**src/rtl/ant_world.sv**
```systemverilog
// Behavioural 8x8 maze world for the ant controller: applies FW/TLeft/TRight
// commands one step at a time and returns registered antenna readings.
module ant_world #(
  parameter logic [63:0] WALLS     = 64'h0,
  parameter logic [2:0]  START_X   = 3'd0,
  parameter logic [2:0]  START_Y   = 3'd0,
  parameter logic [1:0]  START_DIR = 2'b01,
  parameter logic [2:0]  GOAL_X    = 3'd7,
  parameter logic [2:0]  GOAL_Y    = 3'd7
) (
  input  logic        CLK,
  input  logic        reset,
  input  logic        step,
  input  logic        FW,
  input  logic        TLeft,
  input  logic        TRight,
  output logic        LAntenna,
  output logic        RAntenna,
  output logic        busy,
  output logic        done,
  output logic [2:0]  pos_x,
  output logic [2:0]  pos_y,
  output logic [1:0]  heading,
  output logic        at_goal,
  output logic [15:0] step_count,
  output logic [7:0]  bump_count,
  output logic        cmd_err
);

  typedef enum logic [2:0] {
    S_INIT  = 3'd0,
    S_IDLE  = 3'd1,
    S_TURN  = 3'd2,
    S_MOVE  = 3'd3,
    S_SENSE = 3'd4
  } state_t;

  state_t      state_q;
  logic [2:0]  pos_x_q, pos_y_q;
  logic [1:0]  heading_q;
  logic        lant_q, rant_q;
  logic        busy_q, done_q;
  logic [15:0] step_count_q;
  logic [7:0]  bump_count_q;
  logic        cmd_err_q;
  logic        fw_q, tl_q, tr_q;

  logic [1:0]  heading_d;
  logic [2:0]  pos_x_d, pos_y_d;
  logic        fwd_blocked_d, right_blocked_d;

  // Cell ahead of (x,y) in direction d is blocked if it leaves the grid or is a wall.
  function automatic logic blocked(input logic [2:0] x, input logic [2:0] y,
                                   input logic [1:0] d);
    logic       hit_edge;
    logic [2:0] nx, ny;
    hit_edge = 1'b0;
    nx = x;
    ny = y;
    case (d)
      2'd0: begin hit_edge = (y == 3'd0); ny = y - 3'd1; end
      2'd1: begin hit_edge = (x == 3'd7); nx = x + 3'd1; end
      2'd2: begin hit_edge = (y == 3'd7); ny = y + 3'd1; end
      default: begin hit_edge = (x == 3'd0); nx = x - 3'd1; end
    endcase
    return hit_edge | WALLS[{ny, nx}];
  endfunction

  always_comb begin
    heading_d = heading_q;
    if (tl_q && !tr_q) begin
      heading_d = heading_q - 2'd1;
    end else if (tr_q && !tl_q) begin
      heading_d = heading_q + 2'd1;
    end

    pos_x_d = pos_x_q;
    pos_y_d = pos_y_q;
    case (heading_q)
      2'd0:    pos_y_d = pos_y_q - 3'd1;
      2'd1:    pos_x_d = pos_x_q + 3'd1;
      2'd2:    pos_y_d = pos_y_q + 3'd1;
      default: pos_x_d = pos_x_q - 3'd1;
    endcase

    fwd_blocked_d   = blocked(pos_x_q, pos_y_q, heading_q);
    right_blocked_d = blocked(pos_x_q, pos_y_q, heading_q + 2'd1);
  end

  always_ff @(posedge CLK) begin
    if (reset) begin
      state_q      <= S_INIT;
      pos_x_q      <= START_X;
      pos_y_q      <= START_Y;
      heading_q    <= START_DIR;
      lant_q       <= 1'b0;
      rant_q       <= 1'b0;
      busy_q       <= 1'b1;
      done_q       <= 1'b0;
      step_count_q <= 16'd0;
      bump_count_q <= 8'd0;
      cmd_err_q    <= 1'b0;
      fw_q         <= 1'b0;
      tl_q         <= 1'b0;
      tr_q         <= 1'b0;
    end else begin
      case (state_q)
        S_INIT: begin
          lant_q  <= fwd_blocked_d;
          rant_q  <= right_blocked_d;
          busy_q  <= 1'b0;
          state_q <= S_IDLE;
        end
        S_IDLE: begin
          done_q <= 1'b0;
          if (step) begin
            // Command is frozen here; input changes during the step are ignored.
            fw_q    <= FW;
            tl_q    <= TLeft;
            tr_q    <= TRight;
            busy_q  <= 1'b1;
            state_q <= S_TURN;
          end
        end
        S_TURN: begin
          heading_q <= heading_d;
          if (tl_q && tr_q) begin
            cmd_err_q <= 1'b1;
          end
          state_q <= S_MOVE;
        end
        S_MOVE: begin
          if (fw_q) begin
            if (fwd_blocked_d) begin
              if (bump_count_q != 8'hFF) begin
                bump_count_q <= bump_count_q + 8'd1;
              end
            end else begin
              pos_x_q <= pos_x_d;
              pos_y_q <= pos_y_d;
            end
          end
          state_q <= S_SENSE;
        end
        S_SENSE: begin
          lant_q <= fwd_blocked_d;
          rant_q <= right_blocked_d;
          if (step_count_q != 16'hFFFF) begin
            step_count_q <= step_count_q + 16'd1;
          end
          done_q  <= 1'b1;
          busy_q  <= 1'b0;
          state_q <= S_IDLE;
        end
        default: begin
          busy_q  <= 1'b1;
          state_q <= S_INIT;
        end
      endcase
    end
  end

  assign LAntenna   = lant_q;
  assign RAntenna   = rant_q;
  assign busy       = busy_q;
  assign done       = done_q;
  assign pos_x      = pos_x_q;
  assign pos_y      = pos_y_q;
  assign heading    = heading_q;
  assign at_goal    = (pos_x_q == GOAL_X) && (pos_y_q == GOAL_Y);
  assign step_count = step_count_q;
  assign bump_count = bump_count_q;
  assign cmd_err    = cmd_err_q;

endmodule

```
**config.mk**
```make
export PLATFORM = asap7
export DESIGN_NAME = ant_world
export DESIGN_NICKNAME = d
export VERILOG_FILES = /design/src/rtl/ant_world.sv
export SDC_FILE = /design/constraint.sdc
export NUM_CORES = 1
export LEC_CHECK = 0
export ABC_AREA = 1
export BUFFER_PORTS_ARGS = -buffer_cell BUFx2_ASAP7_75t_R
export CAP_MARGIN = 20
export CORE_AREA = 1 1 9.4 9.6
export CORNER = BC
export DETAILED_ROUTE_END_ITERATION = 8
export DIE_AREA = 0 0 10.4 10.6
export GPL_TIMING_DRIVEN = 0
export PLACE_DENSITY_LB_ADDON = 0.25
export SLEW_MARGIN = 20
export SYNTH_ARGS = -nofsm -noshare
export SYNTH_HDL_FRONTEND = slang
export SYNTH_SLANG_ARGS = --single-unit
```
**constraint.sdc**
```tcl
# times in ps, capacitances in fF
create_clock -name CLK -period 560 [get_ports CLK]
set_clock_uncertainty 20 [all_clocks]
set_input_delay 28 -clock CLK [delete_from_list [all_inputs] [get_ports CLK]]
set_output_delay 28 -clock CLK [all_outputs]
set_load 0.5 [all_outputs]
```
==> metrics.md, run 1 <==
| Metric | Value |
|---|---|
| Internal reg-to-reg setup slack | `around 330 ps` |
| Clock root buffer | `BUFx2` |
| Mapped Nets | `353` |
| Drt pass-1 iters | `4` |
| Static Leak | `~32 nW` |
| Worst-Skew Late Latency | `between 40 and 50 ps` |
| Drt total wl | `731 µm` |
| M4 wire length | `57 µm` |
| RSZ-0062 raised after global routing | `false` |
| Slew Viols, Final | `0` |
| Postcts setup bufs | `0` |
| # rows | `31` |
| Clk slew on worst S/H paths | `30 ps` |
| Max-capacitance violation count | `0` |
| CTS sink count | `43` |
| Starting density of the core | `between 60% and 70%` |
| Crit path arrival time | `about 230 ps` |
| Overflow left after global routing | `0` |
| Yosys top cell by area | `DFFHQNx1` |
| Share of the synthesized area in the top cell type | `between 20 and 30%` |
| Placed Cells | `between 400 and 500` |
| Most frequent cells in the layout | `BUFx2, INVx1, NAND2x1, DFFHQNx1, NOR2x1` |
| Final min period | `225 ps` |
| Pin count of the biggest net entering global routing | `14` |
| First-pass GRT wire length | `roughly 1200 µm` |
| M3 wire length | `about 380 µm` |
| Share of layout cells above drive strength 1 | `~33%` |
| Distinct cell type count after synthesis | `32` |
| Worst Path Max Fanout | `8` |
| Mapped Cells | `roughly 350` |
| Max Root-Sink Buffers | `2` |
| Post-route DRC | `0` |
| Routed Antenna Nets | `0` |
| Design Area, Final | `~49 µm²` |
| Yosys warns | `1` |
| Vias | `2870` |
| Syn_area_per_cell | `roughly 0.12 µm²` |
| Synth top area cells | `DFFHQNx1, NAND2x1, AOI21x1` |
| P&R area growth vs syn | `15.2%` |
| Post-synthesis sequential area ratio | `between 20 and 30%` |
| Max Fclk | `~4.4 GHz` |
| Wl on M2 | `about 280 µm` |
| WP data required | `approximately 570 ps` |
| Outcome | `finished clean` |
| Reg2Reg Depth | `6` |
| Die Wd | `around 10 µm` |
| CTS Buf Count | `5` |
| Hold path depth | `4` |
| Power per cell area | `roughly 4700 nW/µm²` |
| CP startpoint kind | `register` |
| Total power | `around 230 µW` |
| Die ar. | `110 µm²` |
| Post-layout nets | `a little over 400` |
| Die height | `10.6 µm` |
| Fin crit share | `around 40%` |
| Yosys reg bits | `43` |
| Peak VDD IR | `about 2.1 mV` |
| WL/cell | `about 1.6 µm` |
| Non-Filler Instances | `around 470` |
| Crit end category | `register` |
| DRT iter0 DRCs | `41` |
| Hold Crit Class | `input port to register` |
| Dpl hpwl | `about 560 µm` |
| Final setup margin | `between 300 and 400 ps` |
| Port bufs | `42` |
| Commonest non-fill, non-tap cell in the layout | `BUFx2` |
| Setup TNS | `0 ps` |
| CTS tree | `built` |
| Post-placement cell area | `~48 µm²` |
| Final setup violation count | `0` |
| Core ar. | `70.1 µm²` |
| Slew HR | `78.2%` |
| GRT Resource Usage Total | `8.36%` |
| Critical path class | `register to register` |
| Netlist Area Pre-Place | `42.8 µm²` |
| Vias per cell | `6.15` |
| Io pins | `44` |
| Highest metal used | `M5` |
| Global placer's final weighted congestion | `0.539` |
| CTS H-tree depth | `2` |
| Vias in the first global route | `around 2700` |
| Antenna diode count | `0` |
| Fin. Hold Viols | `0` |
| Place WS | `339 ps` |
| Worst Tran Pin Value | `~70 ps` |
-- final cells by class --
cell class                 instances  area (µm²)
timing repair buffer              50        3.65
sequential                        43        12.5
inverter                          62        2.99
tap                               62        1.81
buffer                             9        1.14
fill                             385        20.8
multi-input combinational        233        26.1
clock buffer                       8        1.06
-- registers in the layout, indices dropped and copies added, names as in the netlist --
name	cells
step_count	16
bump_count	8
pos_x	3
pos_y	3
state_q	3
heading	2
LAntenna	1
RAntenna	1
busy	1
cmd_err	1
done	1
fw_q	1
tl_q	1
tr_q	1
-- critical path, stage by stage, from the launching register on --
cell and delay (ps):
DFFHQNx1 54, NOR2x1 31, NAND3x2 30, NAND3x2 15, OAI21x1 36, NAND2x1 13
AOI21x1 10
-- cells by family (layout without fill, tap and decap cells) --
logic type      count (synthesis)  after routing  synth area share, %
buf+inv                        71            129                 9.65
xor+xnor                       20             20                 7.50
flops                          43             43                 29.3
simple gates                  142            142                 34.5
compound gates                 71             71                 19.1
-- layer usage --
| layer | up-vias | global-route usage [%] |
|---|---|---|
| M1 | 1200 | - |
| M2 | 1513 | 17.5 |
| M3 | 130 | 18.1 |
| M4 | 27 | 2.72 |
| M5 | 0 | 2.08 |
| M6 | 0 | 0 |
| M7 | - | 0 |
-- cell usage after synthesis --
cell      instances
INVx1            52
NAND2x1          52
DFFHQNx1         43
NOR2x1           34
AOI21x1          32
XOR2x2           20
AND3x1           17
OAI21x1          17
OA21x2           15
INVx2             7
NAND2x2           7
NAND3x1           6
NOR2x2            6
NOR3x1            5
AND2x2            4
BUFx2             4
BUFx6f            4
OR4x1             4
AO21x1            3
AND4x1            2
NAND3x2           2
AND2x4            1
AOI211x1          1
AOI221x1          1
AOI22x1           1
BUFx12f           1
INVx3             1
INVx4             1
INVx8             1
NOR3x2            1
OA211x2           1
OR3x1             1
-- per-stage QoR --
step	hold WS (ps)	utilization (%)
after floorplan	17.2	-
after global placement	18.5	68.0
after detailed placement	18.6	68.0
after CTS	1.13	70.2
after global routing	0.697	70.3
final	2.59	70.3
-- path summary, 6_finish.rpt --
check / from / to
setup / recovery: pos_x[0]$_SDFFE_PP0P_ / bump_count[5]$_SDFFE_PP0P_
hold / removal: TLeft / tl_q$_SDFFE_PP0P_
setup reg to reg: pos_x[0]$_SDFFE_PP0P_ / bump_count[5]$_SDFFE_PP0P_
hold reg to reg: step_count[15]$_SDFFE_PP0P_ / step_count[15]$_SDFFE_PP0P_
-- power breakdown --
part	total, mW	internal [mW]	switching, mW
clock	0.0896	0.0485	0.0411
sequential	0.120	0.118	0.00201
combinational	0.0225	0.00990	0.0126
-- repair_timing --
action                                  CTS  global route
hold buffers                              7             1
endpoints found under the hold margin    10             1
gates resized for setup                   0             0
endpoints found under the setup margin    0             0
Power figures use the tool's default switching activity.
==> run 2: changes to the inputs <==
Settings changed: CORE_AREA 1 1 9.4 9.6 to 1 1 10.1 10.3, DIE_AREA 0 0 10.4 10.6 to 0 0 11.1 11.3.
Clock period 560 ps to 200 ps, I/O delays scaled along.
==> run 2 against run 1 <==
The flow now finishes with violations (negative setup slack). Combinational power grew to 3.2 times the previous value. Die area rose by 14%. Clock power rose by 93%. Critical path depth grew 2. Sequential power rose to 2.8 times the previous value. Largest power group unchanged. Highest routed layer unchanged.
==> metrics.md, run 2 (synthesis gave the netlist of run 1 again) <==
| Metric | Value |
|---|---|
| Outcome | `complete, but fails checks` |
| Failing checks | `negative setup slack` |
| Reg-to-Reg End | `bump_count[4]$_SDFFE_PP0P_` |
| Drt pass-1 iters | `3 (-1)` |
| Fin. Hold Viols | `0 (unchanged)` |
| Share of layout cells above drive strength 1 | `45.4% (+12 points)` |
| CP startpoint kind | `register` |
| Commonest non-fill, non-tap cell in the layout | `BUFx2` |
| Die ar. | `125 µm² (+14%)` |
| Worst Path Max Fanout | `8 (unchanged)` |
| WL/cell | `1.51 µm (-3.6%)` |
| Antenna diode count | `0 (unchanged)` |
| Switching power | `152 µW (+170%)` |
| Hold path depth | `5 (+1)` |
| First-pass GRT wire length | `1260 µm (+5.0%)` |
| Static Leak | `38.8 nW (+22%)` |
| Place WS | `-14.5 ps (-353 ps)` |
| Combinational Power Share | `12.4% (+2.7 points)` |
| Final setup violation count | `2 (+2)` |
| Clk pwr share | `29.7% (-8.9 points)` |
| Critical path class | `register to register` |
| Starting density of the core | `51.3% (-9.7 points)` |
| Internal power | `429 µW (+140%)` |
| Hold Crit Class | `input port to register` |
| CTS sink count | `43 (unchanged)` |
| CTS tree | `built` |
| Max Root-Sink Buffers | `2 (unchanged)` |
| CTS Buf Count | `5 (unchanged)` |
| Internal reg-to-reg setup slack | `-0.6 ps (-335 ps)` |
| Reg2Reg Depth | `8 (+2)` |
| Post-layout nets | `461 (+12%)` |
| Io pins | `44 (unchanged)` |
| Die Wd | `11.1 µm (+6.7%)` |
| Die height | `11.3 µm (+6.6%)` |
| WP data required | `210 ps (-359 ps)` |
| Fin crit share | `100% (+60 points)` |
| Vias | `3151 (+9.8%)` |
| Worst Tran Pin Value | `50.3 ps (-19.5 ps)` |
| # fillers | `464 (+21%)` |
| Vias per cell | `6.01 (-2.2%)` |
| GRT Resource Usage Total | `7.67% (-0.69 points)` |
| CTS H-tree depth | `2 (unchanged)` |
| Routed Antenna Nets | `0 (unchanged)` |
| Vias in the first global route | `2988 (+11%)` |
| Peak VDD IR | `3.54 mV (+70%)` |
| Dpl hpwl | `572 µm (+1.2%)` |
| Worst-Skew Late Latency | `41 ps (about the same)` |
| Seq pwr share | `57.8% (+6.1 points)` |
| Port bufs | `42 (unchanged)` |
| Reg-to-Reg Start | `heading[1]$_SDFFE_PP0P_` |
| Slew Viols, Final | `0 (unchanged)` |
| Hold EP | `state_q[1]$_SDFFE_PP0P_` |
| Max Fclk | `4.98 GHz (+12%)` |
| Final setup margin | `-0.634 ps (-335 ps)` |
| Hold path start | `step` |
| Pin count of the biggest net entering global routing | `13 (-1)` |
| Max reg flops | `16 (unchanged)` |
| Slew HR | `84.3% (+6.1 points)` |
| Sw Ratio | `26.1% (+2.1 points)` |
| Total power | `581 µW (+150%)` |
| Final min period | `201 ps (-24.7 ps)` |
| Drt total wl | `791 µm (+8.2%)` |
| # rows | `34 (+9.7%)` |
| Crit end category | `register` |
| Most frequent cells in the layout | `BUFx2, INVx1, NAND2x1, BUFx3` |
| Crit path arrival time | `211 ps (-24 ps)` |
| DRT iter0 DRCs | `20 (-51%)` |
| Max-capacitance violation count | `0 (unchanged)` |
| Overflow left after global routing | `0 (unchanged)` |
| RSZ-0062 raised after global routing | `true` |
| Power per cell area | `10700 nW/µm² (+130%)` |
| Clock root buffer | `BUFx2` |
| P&R area growth vs syn | `27.2%` |
| Global placer's final weighted congestion | `0.530 (-1.5%)` |
| Clk slew on worst S/H paths | `29 ps (about the same)` |
| Post-route DRC | `0 (unchanged)` |
| Core ar. | `83.3 µm² (+19%)` |
-- run 2: power groups by stage --
stage          combinational, mW  sequential (mW)  clock, mW
6_report                  0.0722            0.336      0.173
5_1_grt                   0.0754            0.337      0.182
4_1_cts                   0.0694            0.336      0.175
3_5_place_dp              0.0595            0.349          0
3_3_place_gp              0.0591            0.349          0
2_1_floorplan             0.0494            0.348          0
-- run 2: worst max-delay path: stages (launching register included) --
cell and delay [ps]:
DFFHQNx2 62, INVx4 11, NOR2x2 11, NAND3x2 19
NAND3x2 14, OAI21x1 13, BUFx6f 17, NAND2x1 10
AOI21x1 8
-- run 2: worst max path at each step --
stage                                    start                         end  slack [ps]  cells after the start
floorplan              heading[1]$_SDFFE_PP0P_  bump_count[2]$_SDFFE_PP0P_          -1                      7
global placement    bump_count[0]$_SDFFE_PP0P_  bump_count[2]$_SDFFE_PP0P_         -14                      8
detailed placement       pos_x[0]$_SDFFE_PP0P_  bump_count[0]$_SDFFE_PP0P_         -15                      7
CTS                    heading[1]$_SDFFE_PP0P_  bump_count[1]$_SDFFE_PP0P_         0.7                      8
global route           heading[1]$_SDFFE_PP0P_  bump_count[4]$_SDFFE_PP0P_          -4                      8
finish                 heading[1]$_SDFFE_PP0P_  bump_count[4]$_SDFFE_PP0P_        -0.6                      8
-- run 2: layout make-up --
| class | instances | area, µm² | share of cell area [%] |
|---|---|---|---|
| multi-input combinational | 233 | 26.7 | 49.1 |
| clock buffer | 8 | 0.671 | 1.23 |
| sequential | 43 | 12.7 | 23.3 |
| buffer | 9 | 1.11 | 2.04 |
| inverter | 62 | 3.02 | 5.55 |
| tap | 68 | 1.98 | 3.64 |
| timing repair buffer | 101 | 8.19 | 15.1 |
-- run 2: per-stage QoR --
stage / utilization, % / cell area [µm²] / hold WS, ps / TNS, ps / cells
3_3_place_gp: 57.5 / 47.9 / 12.0 / -218 / 457
3_5_place_dp: 57.5 / 47.9 / 12.2 / -234 / 457
4_1_cts: 62.0 / 51.6 / 0.860 / 0 / 498
2_1_floorplan: - / 42.9 / 3.05 / -1.27 / 347
6_report: 65.3 / 54.4 / 2.99 / -0.878 / 524
5_1_grt: 65.3 / 54.4 / 2.87 / -32.5 / 524
-- run 2: layer usage --
| metal | vias up | part of all wire, % | global-route usage, % | routed length, µm |
|---|---|---|---|---|
| M7 | - | 0 | 0 | 0 |
| M6 | 0 | 0 | 0 | 0 |
| M5 | 0 | 3.0 | 2.29 | 24 |
| M4 | 28 | 7.2 | 2.29 | 57 |
| M3 | 128 | 52 | 16.8 | 411 |
| M2 | 1695 | 37 | 15.7 | 296 |
| M1 | 1300 | - | - | - |
-- run 2: what timing repair did --
action	4_1_cts	5_1_grt
cloned	1	1
pin swaps	7	7
hold buffers	18	0
hold endpoints to repair	30	0
setup buffers	14	25
resized for setup	9	14
endpoints found under the setup margin	24	28
==> run 3: changes to the inputs <==
Settings changed: SKIP_LAST_GASP set to 1.
Clock period 200 ps to 170 ps, I/O delays scaled along.
==> run 3 against run 2 <==
The flow still finishes with violations (negative setup slack). Design area is 5.8% higher. Worst hold slack better by 3.5 ps. Critical path type unchanged. Largest cell class unchanged. Critical path depth is 1 higher. Highest routed layer unchanged. Non-clock buffer count is 18 higher. First-iteration DRC count is 100% higher. Cell count is 3.4% higher. Register-to-register slack worse by 28 ps. Die area stayed put.
==> metrics.md, run 3 (synthesis gave the netlist of run 1 again) <==
| Metric | Value |
|---|---|
| Outcome | `complete, but fails checks` |
| Failing checks | `negative setup slack` |
| Fin. Hold Viols | `0 (unchanged)` |
| DRT iter0 DRCs | `40 (+100%)` |
| Critical path's top delay family | `flip-flops` |
| Overflow left after global routing | `0 (unchanged)` |
| Max reg flops | `16 (unchanged)` |
| Critical path class | `register to register` |
| Slew HR | `83.4% (-0.91 points)` |
| Clock root buffer | `BUFx2` |
| Worst path cell trace | `BUFx6f -> NOR2x2 -> NAND2x2 -> NAND2x1 -> NOR2x1 -> AOI21x1 -> BUFx6f -> NAND2x1 -> AOI21x1` |
| Reg2Reg Depth | `9 (+1)` |
| Critical path origin | `heading[1]$_SDFFE_PP0P_` |
| WP data required | `180 ps (-31 ps)` |
| Commonest non-fill, non-tap cell in the layout | `BUFx2` |
| RSZ-0062 raised after global routing | `true` |
| Max incr delay on CP | `56 ps (-6 ps)` |
| Vias | `3198 (+1.5%)` |
| Vias per cell | `5.90 (-1.9%)` |
| Die height | `11.3 µm (unchanged)` |
| Worst Path Max Fanout | `8 (unchanged)` |
| Max-capacitance violation count | `0 (unchanged)` |
| Starting density of the core | `51.3% (unchanged)` |
| Hold Crit Class | `input port to register` |
| Register area | `12.7 µm² (+0.34%)` |
| Bufs and invs on worst path | `2 (unchanged)` |
| P&R area growth vs syn | `34.6%` |
| Die Wd | `11.1 µm (unchanged)` |
| Post-layout nets | `479 (+3.9%)` |
| CTS tree | `built` |
| Critical Path Slowest Stage Cell | `DFFHQNx2` |
| Global placer's final weighted congestion | `0.511 (-3.6%)` |
| Reg-to-Reg End | `bump_count[4]$_SDFFE_PP0P_` |
| CTS Buf Count | `5 (unchanged)` |
| Final setup violation count | `36 (+34)` |
| CTS H-tree depth | `2 (unchanged)` |
| Crit path arrival time | `208 ps (-3 ps)` |
| First-pass GRT wire length | `1370 µm (+8.5%)` |
| Drt pass-1 iters | `4 (+1)` |
| WHS | `6.48 ps (+3.49 ps)` |
| Slew Viols, Final | `0 (unchanged)` |
| GRT Resource Usage Total | `8.37% (+0.69 points)` |
| Worst-Skew Late Latency | `41 ps (about the same)` |
| Core ar. | `83.3 µm² (unchanged)` |
| Max Root-Sink Buffers | `2 (unchanged)` |
| Die ar. | `125 µm² (unchanged)` |
| Pin count of the biggest net entering global routing | `14 (+1)` |
| Post-route DRC | `0 (unchanged)` |
| Crit end category | `register` |
| Worst Tran Pin Value | `53.2 ps (+2.91 ps)` |
| Routed Antenna Nets | `0 (unchanged)` |
| CP Capture Point | `bump_count[4]$_SDFFE_PP0P_` |
| Static Leak | `43.8 nW (+13%)` |
| Dpl hpwl | `581 µm (+1.6%)` |
| Multi-input logic area | `27.4 µm² (+2.6%)` |
| Clk slew on worst S/H paths | `30 ps (about the same)` |
| Fin crit share | `117% (+17 points)` |
| Drt total wl | `833 µm (+5.3%)` |
| Reg-to-Reg Start | `heading[1]$_SDFFE_PP0P_` |
| Power per cell area | `12400 nW/µm² (+16%)` |
| Vias in the first global route | `3180 (+6.4%)` |
| Placed Cells | `457 (unchanged)` |
| Internal reg-to-reg setup slack | `-29 ps (-28 ps)` |
| Port bufs | `42 (unchanged)` |
| Stages on the worst setup path | `9 (+1)` |
| # rows | `34 (unchanged)` |
| Antenna diode count | `0 (unchanged)` |
| Post-placement cell area | `48.3 µm² (+0.76%)` |
| Peak VDD IR | `5.30 mV (+50%)` |
| Most frequent cells in the layout | `BUFx2, BUFx3, INVx1, NAND2x1, AOI21x1` |
| CP startpoint kind | `register` |
| Io pins | `44 (unchanged)` |
| # fillers | `443 (-4.5%)` |
| Max Fclk | `5.04 GHz (+1.0%)` |
| Design Area, Final | `57.5 µm² (+5.8%)` |
| Final min period | `199 ps (-2.03 ps)` |
| Final setup margin | `-28.6 ps (-28.0 ps)` |
| Share of layout cells above drive strength 1 | `52.5% (+7.1 points)` |
| Non-Filler Instances | `542 (+3.4%)` |
| WL/cell | `1.54 µm (+1.8%)` |
| CTS sink count | `43 (unchanged)` |
==> run 3: area by class of cell <==
type,count,area share (%)
Sequential cell,43,22.1
Tap cell,68,3.45
Multi-Input combinational cell,233,47.7
Buffer,9,1.93
Clock buffer,7,1.24
Clock inverter,1,0.127
Inverter,62,5.57
Timing Repair Buffer,119,17.9
==> run 3: worst min-delay path by stage <==
| stage | start | end | slack (ps) | depth (start not counted) |
|---|---|---|---|---|
| after floorplan | step | state_q[0]$_SDFFE_PP0P_ | 2 | 2 |
| after global placement | reset | bump_count[7]$_SDFFE_PP0P_ | 10 | 2 |
| after detailed placement | reset | bump_count[7]$_SDFFE_PP0P_ | 10 | 2 |
| after CTS | TLeft | tl_q$_SDFFE_PP0P_ | 4 | 6 |
| after global routing | FW | fw_q$_SDFFE_PP0P_ | 5 | 6 |
| final | TLeft | tl_q$_SDFFE_PP0P_ | 6 | 6 |
==> run 3: where the power goes <==
part	total, mW	internal [mW]	switching, mW
clock network	0.230	0.0975	0.132
logic	0.0898	0.0439	0.0459
registers	0.395	0.389	0.00645
==> run 3: worst min-delay path: cells and delay by family <==
kind                   cells  cell delay, ps
buffers and inverters      4              46
AO/OA/AOI/OAI              2              27
==> run 3: what timing repair did <==
item,4_1_cts,5_1_grt
gates cloned,2,0
hold buffers,17,0
endpoints found under the hold margin,32,0
setup endpoints to repair,38,46
pin swaps,19,40
resized for setup,31,23
setup buffers,41,18
==> run 3: stage by stage <==
step                worst slack (ps)  total power [mW]  setup TNS, ps  util [%]
CTS                            -25.5             0.717           -672      66.4
detailed placement             -45.4             0.481          -1122      58.0
finish                         -28.6             0.715           -709      69.1
global route                   -34.4             0.733           -874      69.1
floorplan                      -31.3             0.468           -699         -
global placement               -45.5             0.480          -1115      58.0
==> run 3: metal layers <==
layer / routed length, µm / vias up / track usage (%)
M7: 0 / - / 0
M6: 0 / 0 / 0
M5: 27 / 0 / 2.32
M4: 53 / 31 / 2.32
M3: 446 / 120 / 18.8
M2: 306 / 1710 / 16.8
M1: - / 1337 / -
